**src/rtl/riscv_redirect_pkg.sv**
```systemverilog
// Shared types for the PC-redirect scheduler: FSM state and redirect source encodings.
package riscv_redirect_pkg;

  typedef enum logic [1:0] {
    IDLE     = 2'd0,
    CFLUSH   = 2'd1,
    REDIRECT = 2'd2,
    DRAIN    = 2'd3
  } redirect_state_t;

  typedef enum logic [1:0] {
    SRC_NONE = 2'd0,
    SRC_BU   = 2'd1,
    SRC_ST   = 2'd2,
    SRC_DU   = 2'd3
  } redirect_src_t;

  localparam int unsigned DRAIN_CNT_W = 4;

endpackage

```
**src/rtl/riscv_redirect_stats.sv**
```systemverilog
// Per-source counters of completed IF redirect handshakes; wrap at 2^32-1.
module riscv_redirect_stats
  import riscv_redirect_pkg::*;
(
  input  logic          rstn,
  input  logic          clk,
  input  logic          hs_i,
  input  redirect_src_t src_i,
  output logic [31:0]   stat_bu_cnt,
  output logic [31:0]   stat_st_cnt,
  output logic [31:0]   stat_du_cnt
);

  logic [31:0] bu_cnt_q, bu_cnt_d;
  logic [31:0] st_cnt_q, st_cnt_d;
  logic [31:0] du_cnt_q, du_cnt_d;

  always_comb begin
    bu_cnt_d = bu_cnt_q;
    st_cnt_d = st_cnt_q;
    du_cnt_d = du_cnt_q;
    if (hs_i) begin
      unique case (src_i)
        SRC_BU:  bu_cnt_d = bu_cnt_q + 32'd1;
        SRC_ST:  st_cnt_d = st_cnt_q + 32'd1;
        SRC_DU:  du_cnt_d = du_cnt_q + 32'd1;
        default: ;
      endcase
    end
  end

  always_ff @(posedge clk or negedge rstn) begin
    if (!rstn) begin
      bu_cnt_q <= '0;
      st_cnt_q <= '0;
      du_cnt_q <= '0;
    end else begin
      bu_cnt_q <= bu_cnt_d;
      st_cnt_q <= st_cnt_d;
      du_cnt_q <= du_cnt_d;
    end
  end

  assign stat_bu_cnt = bu_cnt_q;
  assign stat_st_cnt = st_cnt_q;
  assign stat_du_cnt = du_cnt_q;

endmodule

```
**src/rtl/riscv_redirect_ctrl.sv**
```systemverilog
// PC-redirect scheduler: du > st > bu arbitration, FENCE.I cache flush, IF handshake, drain.
// Optional redirect counters are built when RV_REDIRECT_STATS_EN is defined.
module riscv_redirect_ctrl
  import riscv_redirect_pkg::*;
#(
  parameter int unsigned     XLEN         = 32,
  parameter logic [XLEN-1:0] PC_INIT      = 'h200,
  parameter int unsigned     DRAIN_CYCLES = 2
) (
  input  logic            rstn,
  input  logic            clk,
  input  logic            du_redirect,
  input  logic [XLEN-1:0] du_pc,
  input  logic            st_redirect,
  input  logic [XLEN-1:0] st_pc,
  input  logic            bu_flush,
  input  logic            bu_cacheflush,
  input  logic [XLEN-1:0] bu_nxt_pc,
  output logic            if_redirect_valid,
  input  logic            if_redirect_ready,
  output logic [XLEN-1:0] if_redirect_pc,
  output logic [1:0]      if_redirect_src,
  output logic            pipe_flush,
  output logic            ic_flush_req,
  input  logic            ic_flush_ack,
  output logic            busy,
  output logic [31:0]     stat_bu_cnt,
  output logic [31:0]     stat_st_cnt,
  output logic [31:0]     stat_du_cnt
);

  localparam logic [DRAIN_CNT_W-1:0] DRAIN_INIT =
    (DRAIN_CYCLES == 0) ? '0 : DRAIN_CNT_W'(DRAIN_CYCLES - 1);

  redirect_state_t        state_q, state_d;
  logic [XLEN-1:0]        pc_q, pc_d;
  redirect_src_t          src_q, src_d;
  logic [DRAIN_CNT_W-1:0] cnt_q, cnt_d;
  logic                   valid_q, valid_d;
  logic [1:0]             src_out_q, src_out_d;
  logic                   pipe_flush_q, pipe_flush_d;
  logic                   ic_flush_req_q, ic_flush_req_d;
  logic                   busy_q, busy_d;

  logic            hi_req;
  logic [XLEN-1:0] hi_pc;
  redirect_src_t   hi_src;
  logic            hs;

  // du and st share one arbitration slot; bu is only considered from IDLE.
  assign hi_req = du_redirect | st_redirect;
  assign hi_pc  = du_redirect ? du_pc : st_pc;
  assign hi_src = du_redirect ? SRC_DU : SRC_ST;
  assign hs     = valid_q & if_redirect_ready;

  // NOTE: every always_comb target gets a default first so no path infers a latch.
  always_comb begin
    state_d = state_q;
    pc_d    = pc_q;
    src_d   = src_q;
    cnt_d   = cnt_q;

    unique case (state_q)
      IDLE: begin
        if (hi_req) begin
          state_d = REDIRECT;
          pc_d    = hi_pc;
          src_d   = hi_src;
        end else if (bu_flush) begin
          state_d = bu_cacheflush ? CFLUSH : REDIRECT;
          pc_d    = bu_nxt_pc;
          src_d   = SRC_BU;
        end
      end
      CFLUSH: begin
        if (hi_req) begin
          pc_d  = hi_pc;
          src_d = hi_src;
        end
        if (ic_flush_ack) state_d = REDIRECT;
      end
      REDIRECT: begin
        if (hs) begin
          if (hi_req) begin
            pc_d  = hi_pc;
            src_d = hi_src;
          end else if (DRAIN_CYCLES == 0) begin
            state_d = IDLE;
          end else begin
            state_d = DRAIN;
            cnt_d   = DRAIN_INIT;
          end
        end else if (hi_req && (logic'(1'b1) && (2'(hi_src) >= 2'(src_q)))) begin
          pc_d  = hi_pc;
          src_d = hi_src;
        end
      end
      DRAIN: begin
        if (hi_req) begin
          state_d = REDIRECT;
          pc_d    = hi_pc;
          src_d   = hi_src;
        end else if (cnt_q == '0) begin
          state_d = IDLE;
        end else begin
          cnt_d = cnt_q - 1'b1;
        end
      end
      default: state_d = IDLE;
    endcase

    // Outputs are decoded from the next state so they appear registered one cycle later.
    valid_d        = (state_d == REDIRECT);
    src_out_d      = valid_d ? 2'(src_d) : 2'(SRC_NONE);
    pipe_flush_d   = (state_d != IDLE);
    ic_flush_req_d = (state_d == CFLUSH);
    busy_d         = (state_d != IDLE);
  end

  // NOTE: sequential state updates use non-blocking assignments only.
  // NOTE: reset comes up mid-redirect so IF fetches from PC_INIT as a trap-sourced target.
  always_ff @(posedge clk or negedge rstn) begin
    if (!rstn) begin
      state_q        <= REDIRECT;
      pc_q           <= PC_INIT;
      src_q          <= SRC_ST;
      cnt_q          <= '0;
      valid_q        <= 1'b1;
      src_out_q      <= 2'(SRC_ST);
      pipe_flush_q   <= 1'b1;
      ic_flush_req_q <= 1'b0;
      busy_q         <= 1'b1;
    end else begin
      state_q        <= state_d;
      pc_q           <= pc_d;
      src_q          <= src_d;
      cnt_q          <= cnt_d;
      valid_q        <= valid_d;
      src_out_q      <= src_out_d;
      pipe_flush_q   <= pipe_flush_d;
      ic_flush_req_q <= ic_flush_req_d;
      busy_q         <= busy_d;
    end
  end

  assign if_redirect_valid = valid_q;
  assign if_redirect_pc    = pc_q;
  assign if_redirect_src   = src_out_q;
  assign pipe_flush        = pipe_flush_q;
  assign ic_flush_req      = ic_flush_req_q;
  assign busy              = busy_q;

`ifdef RV_REDIRECT_STATS_EN
  riscv_redirect_stats u_stats (
    .rstn        (rstn),
    .clk         (clk),
    .hs_i        (hs),
    .src_i       (src_q),
    .stat_bu_cnt (stat_bu_cnt),
    .stat_st_cnt (stat_st_cnt),
    .stat_du_cnt (stat_du_cnt)
  );
`else
  assign stat_bu_cnt = '0;
  assign stat_st_cnt = '0;
  assign stat_du_cnt = '0;
`endif

endmodule

```
**config.mk**
```make
export PLATFORM = asap7
export DESIGN_NAME = riscv_redirect_ctrl
export DESIGN_NICKNAME = d
export VERILOG_FILES = /design/src/rtl/riscv_redirect_pkg.sv /design/src/rtl/riscv_redirect_stats.sv /design/src/rtl/riscv_redirect_ctrl.sv
export SDC_FILE = /design/constraint.sdc
export NUM_CORES = 1
export LEC_CHECK = 0
export ABC_AREA = 1
export BUFFER_PORTS_ARGS = -buffer_cell BUFx2_ASAP7_75t_R
export CORE_ASPECT_RATIO = 0.9
export CORE_MARGIN = 1.5
export CORE_UTILIZATION = 42
export CORNER = WC
export CTS_CLUSTER_DIAMETER = 15
export DETAILED_ROUTE_END_ITERATION = 8
export GPL_ROUTABILITY_DRIVEN = 1
export PLACE_DENSITY = 0.75
export SLEW_MARGIN = 20
export SYNTH_ARGS = -nofsm -noshare
export SYNTH_HDL_FRONTEND = slang
export SYNTH_SLANG_ARGS = --single-unit
```
**constraint.sdc**
```tcl
# times in ps, capacitances in fF
create_clock -name clk -period 485 [get_ports clk]
set_input_delay 24.25 -clock clk [delete_from_list [all_inputs] [get_ports clk]]
set_output_delay 24.25 -clock clk [all_outputs]
set_load 3 [all_outputs]
```
== After elaboration in Yosys (flattened, before gate mapping) ==
Index checks and enable logic that the tools add are counted.

* Word-level logic and storage cells: 60
* Output and inout port bits: 134
* Flip-flop bits (word level): 45

* Equality and inequality tests: 11
* $lt $le $gt $ge: 1
* Reductions and logical operators: 8
* Muxes and demuxes: 29
* Bitwise logic cells: 2
* $add $sub $neg: 1

{| class="wikitable"
|+ Operators with widths
! cell !! number
|-
| 2-to-1 mux 32 bit || 6
|-
| one-hot mux 32 bit (3 select lines) || 1
|-
| 2-to-1 mux 2 bit || 14
|-
| 2-to-1 mux 4 bit || 4
|-
| != test 2 bit, second input constant || 4
|-
| one-hot mux 2 bit (4 select lines) || 1
|-
| one-hot mux 4 bit (2 select lines) || 1
|-
| equality test 2 bit, second input constant || 3
|-
| != test 3 bit, second input constant || 2
|-
| one-hot mux 2 bit (3 select lines) || 1
|-
| AND reduction 5 bit || 1
|-
| equality test 2 x 1 -> 1 bit, second input constant || 2
|-
| logical NOT 4 bit || 1
|-
| nonzero test 2 bit || 2
|-
| subtractor 4 x 1 -> 4 bit, second input constant || 1
|-
| >= comparator 2 bit || 1
|-
| logical NOT 2 bit || 1
|-
| AND reduction 2 bit || 1
|-
| OR reduction 2 bit || 1
|-
| AND 1 bit || 1
|-
| logical AND 1 bit || 1
|-
| 2-to-1 mux 1 bit || 1
|-
| bitwise OR 1 bit || 1
|}

== Depth between registers and ports, before layout ==
Gate-level depths: netlist (run 1).

* Word-level depth: 7
* Gate-level depth with buffers: 8
* Gate-level depth less buffers: 6

== Worst setup path after synthesis (run 1) ==
No wires, ideal clock.

* Path type: reg-to-reg
* Start point: reg state_q[0]
* End point: reg pc_q[19] (netlist: if_redirect_pc[19])
* Data arrival time: 337.4 ps
* Setup time: 37.5 ps
* Period minus slack after synthesis: 374.9 ps
* Path slack: 110.1 ps
* Cell stages (with the launch flop): 9
* Cells stage by stage: DFFASRHQNx1 INVx2 AOI21x1 NAND2x1 OAI21x1 BUFx6f BUFx12f OAI21x1 OAI21x1

* Longest elaborated chain between the ends: 3
* Elaborated cells on any way between the ends: 9
* Those cells by class: 5 x eq/ne; 1 x mux; 3 x reduce/logical

{| class="wikitable"
|+ Ends and longest elaborated chain
! what !! RTL line !! RTL
|-
| start: declaration || riscv_redirect_ctrl.sv:35 || <nowiki>redirect_state_t state_q, state_d;</nowiki>
|-
| start signal: assignment || riscv_redirect_ctrl.sv:134 || <nowiki>state_q <= state_d;</nowiki>
|-
| equality test 2 bit (tied with other cells) || riscv_redirect_ctrl.sv:63 || <nowiki>unique case (state_q)</nowiki>
|-
| OR reduction 2 bit (no source line) or != test 3 bit (tied branches) || -- ||
|-
| one-hot mux 32 bit (3 select lines) or AND reduction 2 bit (tied branches) || -- ||
|-
| end signal: assignment || riscv_redirect_ctrl.sv:135 || <nowiki>pc_q <= pc_d;</nowiki>
|-
| end: declaration || riscv_redirect_ctrl.sv:36 || <nowiki>logic [XLEN-1:0] pc_q, pc_d;</nowiki>
|}

Parallel ways exist; a longest one is shown, timed or not.
A chain may end at the register's enable or synchronous reset.

== Worst setup path in the final report (run 1) ==
* Start point: reg state_q[0]
* End point: reg pc_q[30] (netlist: if_redirect_pc[30])

The elaborated chain is that of the path after synthesis.

==> results of run 1 <==
layer usage:
layer / track usage, % / share of wire, % / up-vias
M7: 0 / 0 / -
M6: 0 / 0 / 0
M5: 4.057 / 9.9 / 0
M4: 3.829 / 13 / 140
M3: 14.76 / 44 / 353
M2: 15.12 / 33 / 2235
M1: - / - / 1734
power groups by stage:
stage               registers, mW  clock network, mW  logic [mW]
detailed placement          0.130                  0       0.221
finish                      0.128             0.0483       0.234
global placement            0.130                  0       0.218
CTS                         0.128             0.0501       0.234
floorplan                   0.128                  0       0.188
global route                0.129             0.0521       0.247
flip-flops by register name (all words and copies together) (netlist names):
signal,count
if_redirect_valid,1
ic_flush_req,1
if_redirect_pc,32
busy,1
state_q,2
if_redirect_src,2
src_q,2
cnt_q,4
final timing paths:
path	slack (ps)	start	end
setup reg to reg	36	state_q[0]	if_redirect_pc[30]
max in group asynchronous	326	rstn	if_redirect_pc[5]
hold / removal	8	ic_flush_ack	ic_flush_req
setup / recovery	36	state_q[0]	if_redirect_pc[30]
min in group asynchronous	24	rstn	if_redirect_pc[4]
hold reg to reg	82	cnt_q[1]	cnt_q[1]
repair_timing:
item / CTS / global route
endpoints found under the hold margin: 56 / 16
hold buffers: 65 / 3
endpoints found under the setup margin: 0 / 0
area by class of cell:
cell class                      instances  area share, %
Clock buffer                            7          1.063
Inverter                               57          3.620
Timing Repair Buffer                  222          23.25
Tie cell                              141          8.650
Multi-Input combinational cell        244          36.20
Sequential cell                        45          23.93
Tap cell                               78          3.190
Clock inverter                          1         0.1022
stage by stage:
stage / cells / hold slack (ps) / area [um2]
floorplan: 608 / -18.59 / 61.50
global placement: 717 / 75.36 / 65.10
detailed placement: 717 / 77.16 / 65.10
CTS: 790 / 1.749 / 70.67
global route: 795 / 9.650 / 71.30
finish: 795 / 8.343 / 71.30
cells in the final DEF (no fill, tap or decap), types with 2 or more instances in the layout:
cell,n
AND2x2,35
BUFx4,5
BUFx2,216
BUFx3,4
OAI21x1,70
NOR2x1,8
INVx2,2
NOR2x2,2
TIEHIx1,45
AO21x1,2
OA21x2,34
NAND2x1,39
NOR3x1,3
INVx1,53
OR3x1,2
INVx3,3
AOI21x1,39
BUFx10,2
NAND2x2,4
TIELOx1,96
NAND3x1,2
DFFASRHQNx1,45
cells by family (layout without fill, tap and decap cells):
kind of cell / after synthesis / count (layout)
buffers and inverters: 178 / 287
and+or+nand+nor: 99 / 99
AOI/OAI and AO/OA: 145 / 145
DFF: 45 / 45
other: 2 / 141
worst max-delay path: stages (launching register included):
cell and delay, ps:
DFFASRHQNx1 120, INVx2 34, AOI21x1 49, NAND2x1 30, OAI21x1 30, BUFx3 88, OAI21x1 37, OAI21x1 17
==> metrics.md, run 1 <==
| Metric | Value |
|---|---|
| Number of max-cap violations | 0 |
| Share of the yosys chip area belonging to registers | 30.78% |
| Post-synthesis cell count | 469 |
| Clock root cell | BUFx4 |
| Largest net degree at the start of global routing | 39 |
| Post-synthesis adder-cell area fraction | 0% |
| Gpl congestion | 0.5591 |
| XOR/XNOR Fraction of Synth Area | 0% |
| Post-CTS sizing | 0 |
| Maximum vdd drop | 1761 uV |
| Via density | 5.613 |
| Top area cells in the synthesized netlist | DFFASRHQNx1, OAI21x1, BUFx2 |
| Initial drt markers | 45 |
| CTS tree | done |
| Status | finished, final reports clean |
| Area Overhead vs Synth | 28.65% |
| Mapped cell area | 55.42 um2 |
| Fmax | 2228 MHz |
| WL M4 | 175 um |
| Final setup fails | 0 |
| Post-layout nets | 820 |
| Flop and latch count out of synthesis | 45 |
| # DRC | 0 |
| P_int | 0.2286 mW |
| Setup tns final | 0 ps |
| Simple-gate portion of the synthesized area | 17.05% |
| Period utilization | 92.55% |
| Total Wirelength | 1366 um |
| DR vias | 4,462 |
| P_sw | 0.1809 mW |
| Post-synth top cells | BUFx2, OAI21x1, INVx1, DFFASRHQNx1 |
| Post-CTS Setup Inserts | 0 |
| Initial DRT Pass Iterations | 2 |
| Post-DRT Antenna Nets | 0 |
| CP Class | reg -> reg |
| Grt ovf | 0 |
| Hpwl dp | 1120 um |
| Worst slack, placed | 43.58 ps |
| Port Buffer Count | 141 |
| CP Data Arrival Time | 497 ps |
| Core Region | 127.4 um2 |
| Critical path startpoint category | flop |
| DIE HEIGHT | 13.90 um |
| Ports | 238 |
| Slew Viols, Final | 0 |
| Most frequent cell after synthesis | BUFx2 |
| Slew @ Worst Pin | 150.9 ps |
| CP Data Required Time | 533 ps |
| Worst setup margin | 36.11 ps |
| Relative slew slack | 52.83% |
| Number of global-route vias before repair | 4,432 |
| Final Hold Vio Count | 0 |
| Worst Hold Depth | 5 |
| Sequential power share | 31.2% |
| Final clock skew | 4.799 ps |
| Full die area | 210.0 um2 |
| Critical Path Fanout Max | 26 |
| H-tree level count | 2 |
| WL M3 | 607 um |
| CTS max path bufs | 2 |
| Ys async rst share | 100.0% |
| Fillcell total | 707 |
| Avg WL per Cell | 1.718 um |
| Combinational Power Share | 57.1% |
| Hold WC Path Type | in -> reg |
| FF+latch area | 17.06 um2 |
| Compound-Gate Fraction of Synth Area | 29.52% |
| Post-synth top area cell | DFFASRHQNx1 |
| Warnings from Yosys | 1 |
| Diodes inserted | 0 |
| Total GRT Usage | 7.660% |
| M2 layer wirelength in the final routing | 446 um |
| RSZ-0062 raised after global routing | false |
| Post-route core utilization | 55.98% |
| Power Density | 5754 nW/um2 |
| Initial core utilization | 43.51% |
| Clock power frac | 11.8% |
| Post-synthesis average cell area | 0.1182 um2 |
| Leakage | 672.3 nW |
| Clk slew on worst S/H paths | 37 ps |
| Row count | 39 |
| Cell variety after synth | 27 |
| Global-route wire length before repair | 2131 um |
| Path depth of the worst reg2reg path | 7 |
| Top_reg_cell synth | DFFASRHQNx1 |
| Share of the synthesized area in the top cell type | 30.78% |
| Num CTS Buffers | 5 |
| Net Sw Frac | 44.11% |
| Share of post-route cells with drive strength above 1 | 43.38% |
| Min Tclk post-route | 448.9 ps |
| Die X | 15.11 um |
| Largest family of logic cells by synthesized area | compound AO/OA/AOI/OAI gates |
| CTS sink count | 45 |
| Multi-input gate area in the final layout | 25.81 um2 |
| Worst-Skew Late Latency | 81 ps |
| Overall power | 0.4102 mW |
| Endpoint class of the critical path | flop |
Note: power is estimated with default switching activity, not from simulation.
==> run 2, diff against run 1 <==
==> constraint.sdc (replaced) <==
# times in ps, capacitances in fF
create_clock -name clk -period 460 [get_ports clk]
set_input_delay 23 -clock clk [delete_from_list [all_inputs] [get_ports clk]]
set_output_delay 23 -clock clk [all_outputs]
set_load 3 [all_outputs]
==> metrics.md, run 2 (synthesized netlist as in run 1, its figures left out) <==
| Metric | Value |
|---|---|
| Status | finished, final reports clean |
| Core Region | 127.4 um2 |
| Number of max-cap violations | 0 |
| Relative slew slack | 55.04% |
| Share of post-route cells with drive strength above 1 | 43.30% |
| Num CTS Buffers | 5 |
| Hpwl dp | 1139 um |
| Most frequent cells in the layout | BUFx2, TIELOx1, OAI21x1, INVx1 |
| # DRC | 0 |
| Grt ovf | 0 |
| Port Buffer Count | 141 |
| Total Wirelength | 1395 um |
| Row count | 39 |
| GR Util M4 | 4.017% |
| Maximum vdd drop | 1648 uV |
| Initial DRT Pass Iterations | 3 |
| Diodes inserted | 0 |
| Reg2reg start | state_q[0] |
| Initial core utilization | 43.51% |
| CP Launch Point | state_q[0] |
| Slew Viols, Final | 0 |
| Via density | 5.632 |
| Fmax | 2331 MHz |
| Avg WL per Cell | 1.757 um |
| CTS tree | done |
| Slew @ Worst Pin | 143.9 ps |
| Final setup fails | 0 |
| Post-CTS sizing | 0 |
| Commonest non-fill, non-tap cell in the layout | BUFx2 |
| CP Class | reg -> reg |
| Min Tclk post-route | 429.0 ps |
| Grt M3 use | 15.31% |
| Worst-Skew Late Latency | 80 ps |
| Die X | 15.11 um |
| Total GRT Usage | 7.830% |
| Max reg flops | 32 |
| Post-DRT Antenna Nets | 0 |
| Final Hold Vio Count | 0 |
| Leakage | 666.5 nW |
| GR Layer Usage M2 | 15.38% |
| Global-route wire length before repair | 2164 um |
| Full die area | 210.0 um2 |
| DR vias | 4,472 |
| Clk slew on worst S/H paths | 36 ps |
| H-tree level count | 2 |
| Number of global-route vias before repair | 4,395 |
| Hold WC Path Type | in -> reg |
| Ports | 238 |
| Min-delay src | ic_flush_ack |
| Fin area | 70.99 um2 |
| CP Data Arrival Time | 477 ps |
| Critical Path Fanout Max | 38 |
| Largest net degree at the start of global routing | 39 |
| Fillcell total | 714 |
| Critical path startpoint category | flop |
| Power Density | 6074 nW/um2 |
| Final clock skew | 4.555 ps |
| Gpl congestion | 0.5583 |
| Area Overhead vs Synth | 28.10% |
| Endpoint class of the critical path | flop |
| DP Area | 65.27 um2 |
| Initial drt markers | 87 |
| CTS max path bufs | 2 |
| RSZ-0062 raised after global routing | false |
| Setup tns final | 0 ps |
| Post-layout nets | 820 |
| Period utilization | 93.26% |
| CTS sink count | 45 |
| Clock root cell | BUFx4 |
| CP Data Required Time | 508 ps |
| DIE HEIGHT | 13.90 um |
| Grt peak-use layer | M2 |
run 2: changes by cell type in the layout (fill, tap and decap cells not counted):
| cell | delta |
|---|---|
| BUFx5 | +1 |
| BUFx3 | -1 |
| BUFx2 | +2 |
| INVx3 | -1 |
| BUFx10 | -2 |
run 2: worst paths after layout:
path	to	slack (ps)	depth (start not counted)
min in group asynchronous	if_redirect_pc[9]	21	4
max reg2reg	if_redirect_pc[22]	31	7
max	if_redirect_pc[22]	31	7
min	ic_flush_req	13	5
max in group asynchronous	if_redirect_pc[7]	325	5
min reg2reg	cnt_q[1]	83	1
run 2: cell type report:
type                            instances  area, um2  share of cell area [%]
Inverter                               57      2.581                   3.635
Clock buffer                            7     0.7582                   1.068
Tie cell                              141      6.167                   8.688
Timing Repair Buffer                  222      16.34                   23.02
Tap cell                               78      2.274                   3.204
Multi-Input combinational cell        244      25.81                   36.35
Sequential cell                        45      17.06                   24.03
run 2: worst max-delay path: stages, from the launching register on:
cell,delay [ps]
DFFASRHQNx1,120
INVx2,33
AOI21x1,49
NAND2x1,31
OAI21x1,30
BUFx6f,70
OAI21x1,33
OAI21x1,17
run 2: per-layer routing:
metal | vias up | wire length [um]
M7 | - | 0
M5 | 0 | 128
M2 | 2240 | 461
M4 | 135 | 177
M1 | 1733 | -
M6 | 0 | 0
M3 | 364 | 627
run 2: power by group:
group / total [mW] / internal, mW / switching [mW]
Sequential: 0.135 / 0.124 / 0.0111
Combinational: 0.247 / 0.0935 / 0.153
Clock: 0.0496 / 0.0228 / 0.0268
Total: 0.431 / 0.240 / 0.190
run 2: what timing repair did:
item                                   CTS  global route
endpoints found under the hold margin   52             0
setup buffers                            0             0
hold buffers                            68             0
run 2: per-stage QoR:
stage,power (mW),hold WS [ps],worst slack [ps],utilization [%],instances
finish,0.4312,12.65,31.00,55.73,794
CTS,0.4333,12.77,33.67,55.73,794
detailed placement,0.3708,59.27,38.87,51.25,719
global placement,0.3675,58.30,48.39,51.25,719
global route,0.4505,14.80,7.114,55.73,794
floorplan,0.3336,-19.84,85.10,-,608
